`src/rtl/seq_mul4.sv`:
```
// seq_mul4: sequential 4x4 unsigned multiplier. Feeds the 2x2 mux-based
// multiplier one digit pair per clock and shift-accumulates into 8 bits.

module with_mux (
  input  logic a,
  input  logic b,
  input  logic c,
  input  logic d,
  output logic f3,
  output logic f2,
  output logic f1,
  output logic f0
);
  // {a,b} * {c,d}, each output bit selected by the multiplier digit
  assign f0 = d ? b : 1'b0;
  assign f1 = c ? (d ? (a ^ b) : b) : (d ? a : 1'b0);
  assign f2 = c ? (d ? (a & ~b) : a) : 1'b0;
  assign f3 = (c & d) ? (a & b) : 1'b0;
endmodule

module seq_mul4 (
  input  logic       clk,
  input  logic       rst,
  input  logic       start,
  input  logic [3:0] x_in,
  input  logic [3:0] y_in,
  output logic       busy,
  output logic       done,
  output logic [7:0] product
);
  // state | meaning
  // IDLE  | waiting for start; product holds the last result
  // RUN   | one digit pair per clock, step selects the pair (0..3)
  typedef enum logic {IDLE, RUN} state_t;

  state_t     state, state_nxt;
  logic [1:0] step;
  logic [3:0] x_reg, y_reg;
  logic [7:0] acc;
  logic [1:0] x_dig, y_dig;
  logic [3:0] pp;
  logic [7:0] term;

  always_ff @(posedge clk or posedge rst) begin
    if (rst) state <= IDLE;
    else     state <= state_nxt;
  end

  always_comb begin
    state_nxt = state;
    case (state)
      IDLE:    if (start) state_nxt = RUN;
      RUN:     if (step == 2'd3) state_nxt = IDLE;
      default: state_nxt = IDLE;
    endcase
  end

  assign busy = (state == RUN);

  // step0: X0*Y0, step1: X0*Y1, step2: X1*Y0, step3: X1*Y1
  assign x_dig = step[1] ? x_reg[3:2] : x_reg[1:0];
  assign y_dig = step[0] ? y_reg[3:2] : y_reg[1:0];

  with_mux u_mul (
    .a  (x_dig[1]),
    .b  (x_dig[0]),
    .c  (y_dig[1]),
    .d  (y_dig[0]),
    .f3 (pp[3]),
    .f2 (pp[2]),
    .f1 (pp[1]),
    .f0 (pp[0])
  );

  always_comb begin
    term = {4'b0000, pp};
    case (step)
      2'd0:    term = {4'b0000, pp};
      2'd3:    term = {pp, 4'b0000};
      default: term = {2'b00, pp, 2'b00};
    endcase
  end

  always_ff @(posedge clk or posedge rst) begin
    if (rst) begin
      step    <= 2'd0;
      x_reg   <= 4'd0;
      y_reg   <= 4'd0;
      acc     <= 8'd0;
      product <= 8'd0;
      done    <= 1'b0;
    end else begin
      done <= 1'b0;
      if (state == IDLE) begin
        if (start) begin
          x_reg <= x_in;
          y_reg <= y_in;
          acc   <= 8'd0;
          step  <= 2'd0;
        end
      end else begin
        acc  <= acc + term;
        step <= step + 2'd1;
        if (step == 2'd3) begin
          product <= acc + term;
          done    <= 1'b1;
        end
      end
    end
  end
endmodule
```
`config.mk`:
```
export PLATFORM = ihp-sg13g2
export DESIGN_NAME = seq_mul4
export DESIGN_NICKNAME = d
export VERILOG_FILES = /design/src/rtl/seq_mul4.sv
export SDC_FILE = /design/constraint.sdc
export NUM_CORES = 1
export LEC_CHECK = 0
export ABC_AREA = 1
export BUFFER_PORTS_ARGS = -buffer_cell sg13g2_buf_4
export CAP_MARGIN = 5
export CELL_PAD_IN_SITES_DETAIL_PLACEMENT = 0
export CELL_PAD_IN_SITES_GLOBAL_PLACEMENT = 1
export CORE_ASPECT_RATIO = 1.25
export CORE_MARGIN = 17
export CORE_UTILIZATION = 45
export CTS_BUF_LIST = sg13g2_buf_4 sg13g2_buf_8
export DETAILED_ROUTE_END_ITERATION = 7
export PLACE_DENSITY_LB_ADDON = 0.1
export SLEW_MARGIN = 20
export SYNTH_ARGS = -nofsm -noshare
export SYNTH_HDL_FRONTEND = slang
export SYNTH_HIERARCHICAL = 1
export SYNTH_SLANG_ARGS = --single-unit
```
`constraint.sdc`:
```
create_clock -name clk -period 3.65 [get_ports clk]
set_input_delay 0 -clock clk [delete_from_list [all_inputs] [get_ports clk]]
set_output_delay 0 -clock clk [all_outputs]
set_load 0.01 [all_outputs]
```
Word level (Yosys, flattened, before mapping)
Index checks and enable logic that the tools add are counted.
{"block": "op_classes", "shifts": 0, "n_addsub": 2, "mux": 19, "n_reduce_logical": 4, "n_lt_le_gt_ge": 0, "n_eq_ne": 1, "div": 0, "mul": 0, "bitwise": 6}
{"op": "$mux 8", "count": 2}
{"op": "$pmux 8 s2", "count": 1}
{"op": "$mux 1", "count": 11}
{"op": "$add 8x8->8", "count": 1}
{"op": "$mux 2", "count": 4}
{"op": "$reduce_and 2->1", "count": 2}
{"op": "$and 1x1->1", "count": 3}
{"op": "$add 2x1->2 const B", "count": 1}
{"op": "$eq 2x2->1 const B", "count": 1}
{"op": "$logic_not 2->1", "count": 1}
{"op": "$not 1->1", "count": 2}
{"op": "$pmux 1 s2", "count": 1}
{"op": "$reduce_bool 2->1", "count": 1}
{"op": "$xor 1x1->1", "count": 1}
{"block": "totals", "memories": 0, "mem_bits_ro": 0, "inputBits": 11, "latch_bits": 0, "word_cells": 39, "reg_bits": 28, "ramBits": 0, "output_inout_bits": 10}

Longest topological paths before layout
Gate-level depths: netlist of run 1.
{"block": "logic_depth", "word_depth": 8, "mapped_depth": 21, "mapped_depth_nobuf": 20}

Modules after synthesis
Netlist of run 1, hierarchy kept.
{"mod": "seq_mul4", "area_per_inst_um2": 2600.0, "seq_area_each_um2": 1371.7, "instances": 1, "cells_per_inst": 164}
{"mod": "with_mux", "area_per_inst_um2": 70.8, "seq_area_each_um2": 0.0, "instances": 1, "cells_per_inst": 8}

Worst setup path before layout of run 1
Ideal clock, no wire load.
{"block": "synth_timing", "path_kind": "register -> register", "start": "reg step[1]", "end": "reg acc[7]", "slack_ns": 2.095, "period_less_slack_ns": 1.555, "arrival_time_ns": 1.436, "setup_ns": 0.120, "path_stages_with_launch": 20, "required_time_ns": 3.530, "cell_sequence": "dfrbpq_1 nand2_1 o21ai_1 nand2_2 xor2_1 nand2_1 nand2_2 a21oi_2 o21ai_1 nand2_1 nand2_2 nand2_2 nand2_2 nand2_2 nand2_2 nand2_2 nand2_1 nand2_2 nand3_1 nand2_1"}
{"element": "start: declaration", "line_no": "37", "text": "logic [1:0] step;"}
{"element": "start signal: assignment", "line_no": "103", "text": "step <= step + 2'd1;"}
{"element": "$mux 2 (*)", "line_no": "61", "text": "assign x_dig = step[1] ? x_reg[3:2] : x_reg[1:0];"}
{"element": "net x_dig[1]", "line_no": "40", "text": "logic [1:0] x_dig, y_dig;"}
{"element": "$xor 1x1->1", "line_no": "16", "text": "assign f1 = c ? (d ? (a ^ b) : b) : (d ? a : 1'b0);"}
{"element": "$mux 1", "line_no": "16"}
{"element": "$mux 1 (*)", "line_no": "16"}
{"element": "net pp[1]", "line_no": "41", "text": "logic [3:0] pp;"}
{"element": "$pmux 8 s2 (*)", "line_no": "77", "text": "case (step)"}
{"element": "$add 8x8->8 (*)", "line_no": "102", "text": "acc <= acc + term;"}
{"element": "$mux 8 (*)", "line_no": "94", "text": "if (state == IDLE) begin"}
{"element": "end signal: assignment", "line_no": "102"}
{"element": "end: declaration", "line_no": "39", "text": "logic [7:0] acc;"}
The timed path passes the listed nets; every way through them passes the cells marked *.
A chain may end at the register's enable or synchronous reset.

Worst setup path in the final report of run 1
{"block": "layout_timing", "start": "reg step[1]", "end": "reg product[7]"}
{"element": "$mux 2 (*)", "line_no": "61"}
{"element": "net x_dig[1]", "line_no": "40"}
{"element": "$xor 1x1->1", "line_no": "16"}
{"element": "$mux 1", "line_no": "16"}
{"element": "$mux 1 (*)", "line_no": "16"}
{"element": "net pp[1]", "line_no": "41"}
{"element": "$pmux 8 s2 (*)", "line_no": "77"}
{"element": "$add 8x8->8 (*)", "line_no": "105", "text": "product <= acc + term;"}
{"element": "end signal: assignment", "line_no": "105"}
{"element": "end: declaration", "line_no": "29", "text": "output logic [7:0] product"}
Marked as above.

==> results of run 1 <==
[kinds of logic (layout without fill, tap and decap cells)]
kind of cell,count (synthesis),in the layout,synth area share
muxes,4,4,0.0272
and+or+nand+nor,75,75,0.231
xor gates and xnor gates,13,13,0.0707
AOI/OAI and AO/OA,29,29,0.101
DFF,28,28,0.514
buffers and inverters,23,59,0.0571
[stage by stage]
stage	total power, mW	utilization	hold WS (ns)
after global routing	1.41	0.559	0.0775
after floorplan	1.07	-	0.114
after detailed placement	1.20	0.523	0.183
after global placement	1.19	0.523	0.179
after CTS	1.32	0.559	0.0684
final	1.31	0.559	0.0758
[worst max-delay path, stage by stage, from the launching register on]
cell,delay [ns]
dfrbpq_1,0.27
nand2_1,0.08
o21ai_1,0.07
nand2_2,0.09
xor2_1,0.14
nand2_1,0.12
nor2_2,0.08
a21oi_2,0.05
o21ai_1,0.14
nand2_1,0.09
nand2_2,0.05
nand2_2,0.05
nand2_2,0.04
nand2_2,0.05
nand2_2,0.04
nand2_2,0.05
nand3_1,0.06
nand3_1,0.08
nand2_1,0.05
[placed cells by master, fill, tap and decap left out, types with 2 or more instances in the layout]
| cell | n |
|---|---|
| nand2_2 | 12 |
| buf_1 | 8 |
| nor2_1 | 10 |
| xor2_1 | 7 |
| buf_4 | 25 |
| nand2_1 | 41 |
| a21oi_1 | 4 |
| dfrbpq_1 | 28 |
| nand2b_1 | 2 |
| mux2_1 | 4 |
| o21ai_1 | 24 |
| xnor2_1 | 6 |
| nor2_2 | 4 |
| nor2b_1 | 2 |
| inv_1 | 17 |
| dlygate4sd3_1 | 8 |
| nand3_1 | 4 |
[timing repair]
action	in CTS	in global routing
endpoints found under the hold margin	8	0
hold buffers	8	0
setup endpoints to repair	0	0
gates resized for setup	0	0
[cell type report]
cell class                 instances  area, um^2
clock buffer                       5        72.6
inverter                          18        99.8
sequential                        28        1370
timing repair buffer              36         479
multi-input combinational        121        1150
fill                             321        2500
[path summary, 6_finish.rpt]
path	slack, ns	cells after the start	endpoint	from
max	1.93	18	product[7]	step[1]
min	0.08	4	step[0]	start
max reg2reg	1.93	18	product[7]	step[1]
min reg2reg	0.29	2	product[2]	product[2]
max in group asynchronous	2.94	4	acc[7]	rst
min in group asynchronous	0.17	2	x_reg[1]	rst
[power by group through the flow]
| stage | Clock (mW) | Combinational (mW) | Sequential [mW] |
|---|---|---|---|
| after detailed placement | 0 | 0.528 | 0.676 |
| after global routing | 0.129 | 0.595 | 0.681 |
| after CTS | 0.118 | 0.534 | 0.670 |
| after floorplan | 0 | 0.402 | 0.669 |
| final | 0.112 | 0.529 | 0.668 |
| after global placement | 0 | 0.520 | 0.673 |
[routing by layer]
| metal | track usage | vias to the layer above | wire [um] |
|---|---|---|---|
| Metal1 | - | 635 | - |
| Metal2 | 0.131 | 482 | 2260 |
| Metal3 | 0.0773 | 4 | 1690 |
| Metal4 | 0 | 0 | 21 |
| Metal5 | 0 | - | 0 |
==> flow_summary.ini, run 1 <==
[synthesis]
yosys_register_bits = 28
syn-cell-area_um2 = 2670
synth_common_cells = nand2_1, dfrbpq_1, o21ai_1, inv_1, nand2_2
yosys.area.top_type = dfrbpq_1
synth.distinct_cells = 18
avgSynthCellArea_um2 = 15.5
synthFlopType = dfrbpq_1
synth_nets = 183
synth_cells = 172
netlist.area_leader.share = 0.514
ys_seq_area_frac = 0.514
yosys_warnings = 4
synth_most_common_cell = nand2_1
yosys-top-cells-area = dfrbpq_1, nand2_1, o21ai_1

[global_route]
grt_use_total = 0.0501
overflow = 0
antenna_found_initial = 0
grt_max_degree = 9
grt_pass1_wl_mm = 6.72
first_global_vias = 1188

[routing]
antenna_left = 0
drc_errors = 0
vias = 1121
routed_wl_mm = 3.98
via_per_inst = 5.39
drt_iter0_markers = 54
wl_per_cell_um = 19.1
drt_pass1_iterations = 4

[min_path]
hold_class = in -> reg

[power_and_ir_drop]
irDropWorstVdd_uv = 4570
powerDensity_nw_per_um2 = 413
p_comb_frac = 0.404
p_leak_nw = 174
p_int_mw = 0.899
p_sw_frac = 0.313
power_frac_clock = 0.086
seqPwrFrac = 0.511
p_switching_mw = 0.410

[timing]
drv_fanout = 0
tightest_slew_ns = 0.221
min_period_over_period = 0.471
finClkSkew_ns = 0.00395
setup_slack_ns = 1.93
maxSlewViolCount = 0
rsz0062_at_grt = false
setup_viol = 0
fin_tns_setup_ns = 0
fmax_ghz = 0.582
period_minus_slack_ns = 1.72
maxSlewHeadroom = 0.912
hold_viol = 0

[cells_and_area]
drive_gt1_frac = 0.207
reg_top3 = acc (8), product (8)
fin_area_um2 = 3170
finalNonFillerCells = 208
diodes = 0
fin_nets = 221
area_growth_syn_to_layout_pct = 18.7

[clock_network]
clock_sinks = 28
cts_root_buf = buf_4
worstSkewPairLatency_ns = 0.20
cts_tree = built
h-tree-depth = 2
numCtsBuffers = 5
clockBufferDepth = 2
path_clk_slew_ns = 0.05
cts_setup_buffers = 0

[floorplan]
num_rows = 22
tapCellCount = 0
die_w_um = 103
ios = 21
initial_utilization = 0.471
fp.dieH_um = 120
dieArea_um2 = 12400
core_area_um2 = 5670

[placed_design]
placed_area_um2 = 2970
dp_cells = 195
io_buffers = 20
gp_congestion = 0.473
place_ws_ns = 1.94
hpwl_mm = 3.23

[critical_path]
critPathKind = reg -> reg
cp-start-kind = register
end_kind = register
cp_data_required_time_ns = 3.73
worstPathArrival_ns = 1.80
critical_path_peak_fanout = 8

[outcome]
status = completed

[flow_run]
cap_violations = 0
Power figures use the tool's default switching activity.
==> run 2: changes to the inputs <==
--- a/config.mk
+++ b/config.mk
@@ -5,14 +5,14 @@
 export SDC_FILE = /design/constraint.sdc
 export NUM_CORES = 1
 export LEC_CHECK = 0
-export ABC_AREA = 1
+export ABC_AREA = 0
 export BUFFER_PORTS_ARGS = -buffer_cell sg13g2_buf_4
 export CAP_MARGIN = 5
 export CELL_PAD_IN_SITES_DETAIL_PLACEMENT = 0
 export CELL_PAD_IN_SITES_GLOBAL_PLACEMENT = 1
 export CORE_ASPECT_RATIO = 1.25
 export CORE_MARGIN = 17
-export CORE_UTILIZATION = 45
+export CORE_UTILIZATION = 44
 export CTS_BUF_LIST = sg13g2_buf_4 sg13g2_buf_8
 export DETAILED_ROUTE_END_ITERATION = 7
 export PLACE_DENSITY_LB_ADDON = 0.1
==> constraint.sdc (replaced) <==
create_clock -name clk -period 1.56 [get_ports clk]
set_input_delay 0 -clock clk [delete_from_list [all_inputs] [get_ports clk]]
set_output_delay 0 -clock clk [all_outputs]
set_load 0.01 [all_outputs]
==> flow_summary.ini, run 2 <==
[synthesis]
synth-compound-area-share = 0.142
yosys_warnings = 4
yosys-top-cells-area = dfrbpq_1, mux2_1, a21oi_1
yosys.area.top_type = dfrbpq_1
netlist.area_leader.share = 0.406
synthFlopType = dfrbpq_1
yosys-mux-area-fraction = 0.116
synth_nets = 222
synth_comb_area_leader = simple AND/OR/NAND/NOR gates
synth-simple-area-share = 0.219
ys_seq_area_frac = 0.406
syn-cell-area_um2 = 3370
synth_common_cells = dfrbpq_1, nand2_1, a21oi_1, mux2_1, o21ai_1
avgSynthCellArea_um2 = 16.0
yosys_register_bits = 28
synth_cells = 211
synth.distinct_cells = 34
synth_most_common_cell = dfrbpq_1
synth_xor_area_frac = 0.0473

[clock_network]
cts_tree = built
clock_sinks = 28
clockBufferDepth = 2
cts_root_buf = buf_4
h-tree-depth = 2
worstSkewPairLatency_ns = 0.20
path_clk_slew_ns = 0.05
numCtsBuffers = 5

[timing]
setup_slack_ns = -0.262
drv_fanout = 0
finClkSkew_ns = 0.00517
rsz0062_at_grt = true
tightest_slew_ns = 0.486
fmax_ghz = 0.549
min_period_over_period = 1.17
period_minus_slack_ns = 1.82
hold_viol = 0
maxSlewHeadroom = 0.806
fin_tns_setup_ns = -1.66
maxSlewViolCount = 0
setup_viol = 10

[placed_design]
hpwl_mm = 4.94
gp_congestion = 0.475
io_buffers = 20

[global_route]
grt_pass1_wl_mm = 10.4
grt_use_total = 0.0617
antenna_found_initial = 0
overflow = 0
first_global_vias = 1739
grt_max_degree = 9

[critical_path]
worstPathCellList = mux2_1 > and2_2 > and3_1 > mux2_2 > a221oi_1 > a21o_2 > a22oi_1 > buf_2 > buf_2 > xor2_1 > o21ai_1 > nor2b_1
cp_data_required_time_ns = 1.63
crit_buf_inv = 2
critPathMaxStageDelay_ns = 0.21
worstPathArrival_ns = 1.90
ff2ff_path_depth = 12
critPathKind = reg -> reg
critical_path_depth = 12
end_kind = register
crit_family = compound AO/OA/AOI/OAI gates
critical_path_peak_fanout = 4
cp-start-kind = register
cpMaxStageDelayCell = dfrbpq_2
critPathMostFrequentCell = buf_2

[routing]
routed_wl_mm = 6.38
wl_per_cell_um = 20.6
vias = 1804
drc_errors = 0
drt_pass1_iterations = 4
drt_iter0_markers = 98
via_per_inst = 5.82
antenna_left = 0

[cells_and_area]
reg_top3 = acc (8), product (8)
final_cell_mix = buf_1, dfrbpq_1, buf_4, nand2_1, a21oi_1
drive_gt1_frac = 0.168
layout_commonest_cell = buf_1
fin_nets = 320
area_growth_syn_to_layout_pct = 27.7
diodes = 0

[flow_run]
cap_violations = 0

[outcome]
violations = negative setup slack
status = finished with violations

[floorplan]
fp.dieH_um = 132
dieArea_um2 = 14800
initial_utilization = 0.459
die_w_um = 112
tapCellCount = 0
core_area_um2 = 7350
ios = 21
num_rows = 25

[min_path]
hold_class = in -> async
[run 2: timing repair]
action	CTS	global route
endpoints found under the setup margin	10	10
hold endpoints to repair	9	0
hold buffers	9	0
setup buffers	9	4
pin swaps	14	14
gates resized for setup	11	3
[run 2: cell families after synthesis]
kind of cell,count (synthesis)
AO/OA/AOI/OAI,48
XOR/XNOR,11
buffers and inverters,19
flip-flops,28
multiplexers,21
AND/OR/NAND/NOR,84
[run 2: metrics by stage]
step	setup slack [ns]	cells	util	area, um^2	hold WS [ns]
floorplan	-0.383	211	-	3450	0.0812
global placement	-0.180	281	0.535	3930	0.180
detailed placement	-0.272	281	0.535	3930	0.182
CTS	-0.229	306	0.580	4260	0.0876
global route	-0.373	310	0.587	4310	0.0902
finish	-0.262	310	0.587	4310	0.0860
[run 2: final timing paths]
kind,start,to,slack (ns)
max in group asynchronous,rst,acc[5],1.00
worst min-delay path,rst,x_reg[3],0.09
worst min register to register,product[4],product[4],0.29
worst max-delay path,step[1],acc[5],-0.26
worst max register to register,step[1],acc[5],-0.26
min in group clk,product[4],product[4],0.29
[run 2: routing by layer]
layer | routed length (um) | share of wire | global-route usage
Metal5 | 0 | 0 | 0
Metal4 | 331 | 0.052 | 0
Metal3 | 2410 | 0.38 | 0.0864
Metal2 | 3640 | 0.57 | 0.170
[run 2: worst reg2reg max path: stages (launching register included)]
cell and delay (ns):
dfrbpq_2 0.21, mux2_1 0.17, and2_2 0.11, and3_1 0.09
mux2_2 0.14, a221oi_1 0.21, a21o_2 0.17, a22oi_1 0.07
buf_2 0.11, buf_2 0.08, xor2_1 0.12, o21ai_1 0.11
nor2b_1 0.11
[run 2: layout make-up]
cell class / instances / area [um^2]
sequential: 28 / 1380
clock buffer: 5 / 72.6
timing repair buffer: 103 / 1020
fill: 393 / 3040
clock inverter: 3 / 16.3
multi-input combinational: 164 / 1780
inverter: 7 / 39.9
Power of run 2 is not shown: default switching activity piles up to over one toggle a cycle in this logic, so the estimate is an artifact.
==> run 3: changes to the inputs <==
--- a/config.mk
+++ b/config.mk
@@ -7,7 +7,6 @@
 export LEC_CHECK = 0
 export ABC_AREA = 0
 export BUFFER_PORTS_ARGS = -buffer_cell sg13g2_buf_4
-export CAP_MARGIN = 5
 export CELL_PAD_IN_SITES_DETAIL_PLACEMENT = 0
 export CELL_PAD_IN_SITES_GLOBAL_PLACEMENT = 1
 export CORE_ASPECT_RATIO = 1.25
@@ -16,6 +15,7 @@
 export CTS_BUF_LIST = sg13g2_buf_4 sg13g2_buf_8
 export DETAILED_ROUTE_END_ITERATION = 7
 export PLACE_DENSITY_LB_ADDON = 0.1
+export SKIP_CTS_REPAIR_TIMING = 1
 export SLEW_MARGIN = 20
 export SYNTH_ARGS = -nofsm -noshare
 export SYNTH_HDL_FRONTEND = slang
==> flow_summary.ini, run 3 (synthesis gave the netlist of run 2 again) <==
[timing]
min_period_over_period = 1.17
finClkSkew_ns = 0.00529
tightest_slew_ns = 0.485
period_minus_slack_ns = 1.83
setup_slack_ns = -0.268
maxSlewHeadroom = 0.807
hold_viol = 0
hold-worst-slack_ns = 0.0854
drv_fanout = 0
rsz0062_at_grt = true
maxSlewViolCount = 0
setup_viol = 10
fmax_ghz = 0.547

[floorplan]
ios = 21
initial_utilization = 0.459
die_w_um = 112
num_rows = 25
tapCellCount = 0
dieArea_um2 = 14800
fp.dieH_um = 132
core_area_um2 = 7350

[placed_design]
io_buffers = 20
hpwl_mm = 4.94
gp_congestion = 0.475

[critical_path]
critical_path_peak_fanout = 4
worstPathArrival_ns = 1.91
cp-start-kind = register
end_kind = register
startpoint = step[0]
critPathKind = reg -> reg
cp_data_required_time_ns = 1.64
r2r_start = step[0]

[clock_network]
h-tree-depth = 2
numCtsBuffers = 5
clock_sinks = 28
clockBufferDepth = 2
cts_tree = built
cts_root_buf = buf_4
worstSkewPairLatency_ns = 0.20
path_clk_slew_ns = 0.05

[routing]
wl_per_cell_um = 20.6
drt_pass1_iterations = 4
routed-wl-metal4_um = 198
drt_iter0_markers = 109
drc_errors = 0
wl_metal3_mm = 2.43
routed_wl_mm = 6.36
vias = 1818
via_per_inst = 5.88
antenna_left = 0
topRoutingLayerUsed = Metal5
wl_metal2_mm = 3.71

[cells_and_area]
area_growth_syn_to_layout_pct = 27.5
n_fill_cell = 399
reg_top3 = acc (8), product (8)
final_cell_mix = buf_1, dfrbpq_1, buf_4, nand2_1, a21oi_1
diodes = 0
fin_nets = 319
layout_commonest_cell = buf_1
drive_gt1_frac = 0.172

[min_path]
hold_class = in -> async

[flow_run]
cap_violations = 0

[global_route]
grt_use_total = 0.0595
antenna_found_initial = 0
first_global_vias = 1695
overflow = 0
grt_max_degree = 9
grt_pass1_wl_mm = 10.0

[outcome]
status = finished with violations
violations = negative setup slack
==> run 3: path summary, 6_finish.rpt <==
kind	end	slack, ns	cells past startpoint
max	product[6]	-0.27	11
min reg2reg	product[4]	0.29	2
max reg2reg	product[6]	-0.27	11
min in group clk	product[4]	0.29	2
min	x_reg[3]	0.09	2
max in group asynchronous	acc[5]	1.00	4
==> run 3: layout make-up <==
| cell class | instances | area, um^2 | area share |
|---|---|---|---|
| clock buffers | 5 | 72.6 | 0.0169 |
| multi-input cells | 164 | 1780 | 0.414 |
| repair buffers | 102 | 1020 | 0.237 |
| flip-flops and latches | 28 | 1380 | 0.320 |
| clock inverters | 3 | 16.3 | 0.00379 |
| inverters | 7 | 39.9 | 0.00927 |
==> run 3: worst max-delay path, cell delays in order (launching register included) <==
cell,delay [ns]
dfrbpq_2,0.20
mux2_1,0.19
and2_2,0.12
and3_1,0.10
mux2_2,0.14
a221oi_1,0.22
a21o_2,0.17
a22oi_1,0.07
buf_2,0.11
or2_1,0.10
a221oi_1,0.19
o21ai_1,0.10
==> run 3: metrics by stage <==
step | setup WS [ns] | util | cells | setup TNS (ns) | area (um^2)
floorplan | -0.383 | - | 211 | -1.97 | 3450
global placement | -0.180 | 0.535 | 281 | -1.18 | 3930
detailed placement | -0.272 | 0.535 | 281 | -2.03 | 3930
CTS | -0.288 | 0.547 | 289 | -2.19 | 4020
global route | -0.370 | 0.586 | 309 | -2.92 | 4300
finish | -0.268 | 0.586 | 309 | -1.78 | 4300
==> run 3: per-layer routing <==
layer / up-vias / global-route usage
Metal1: 948 / -
Metal2: 814 / 0.161
Metal3: 54 / 0.0857
Metal4: 2 / 0
Metal5: - / 0
Power of run 3 is left out for the same reason.
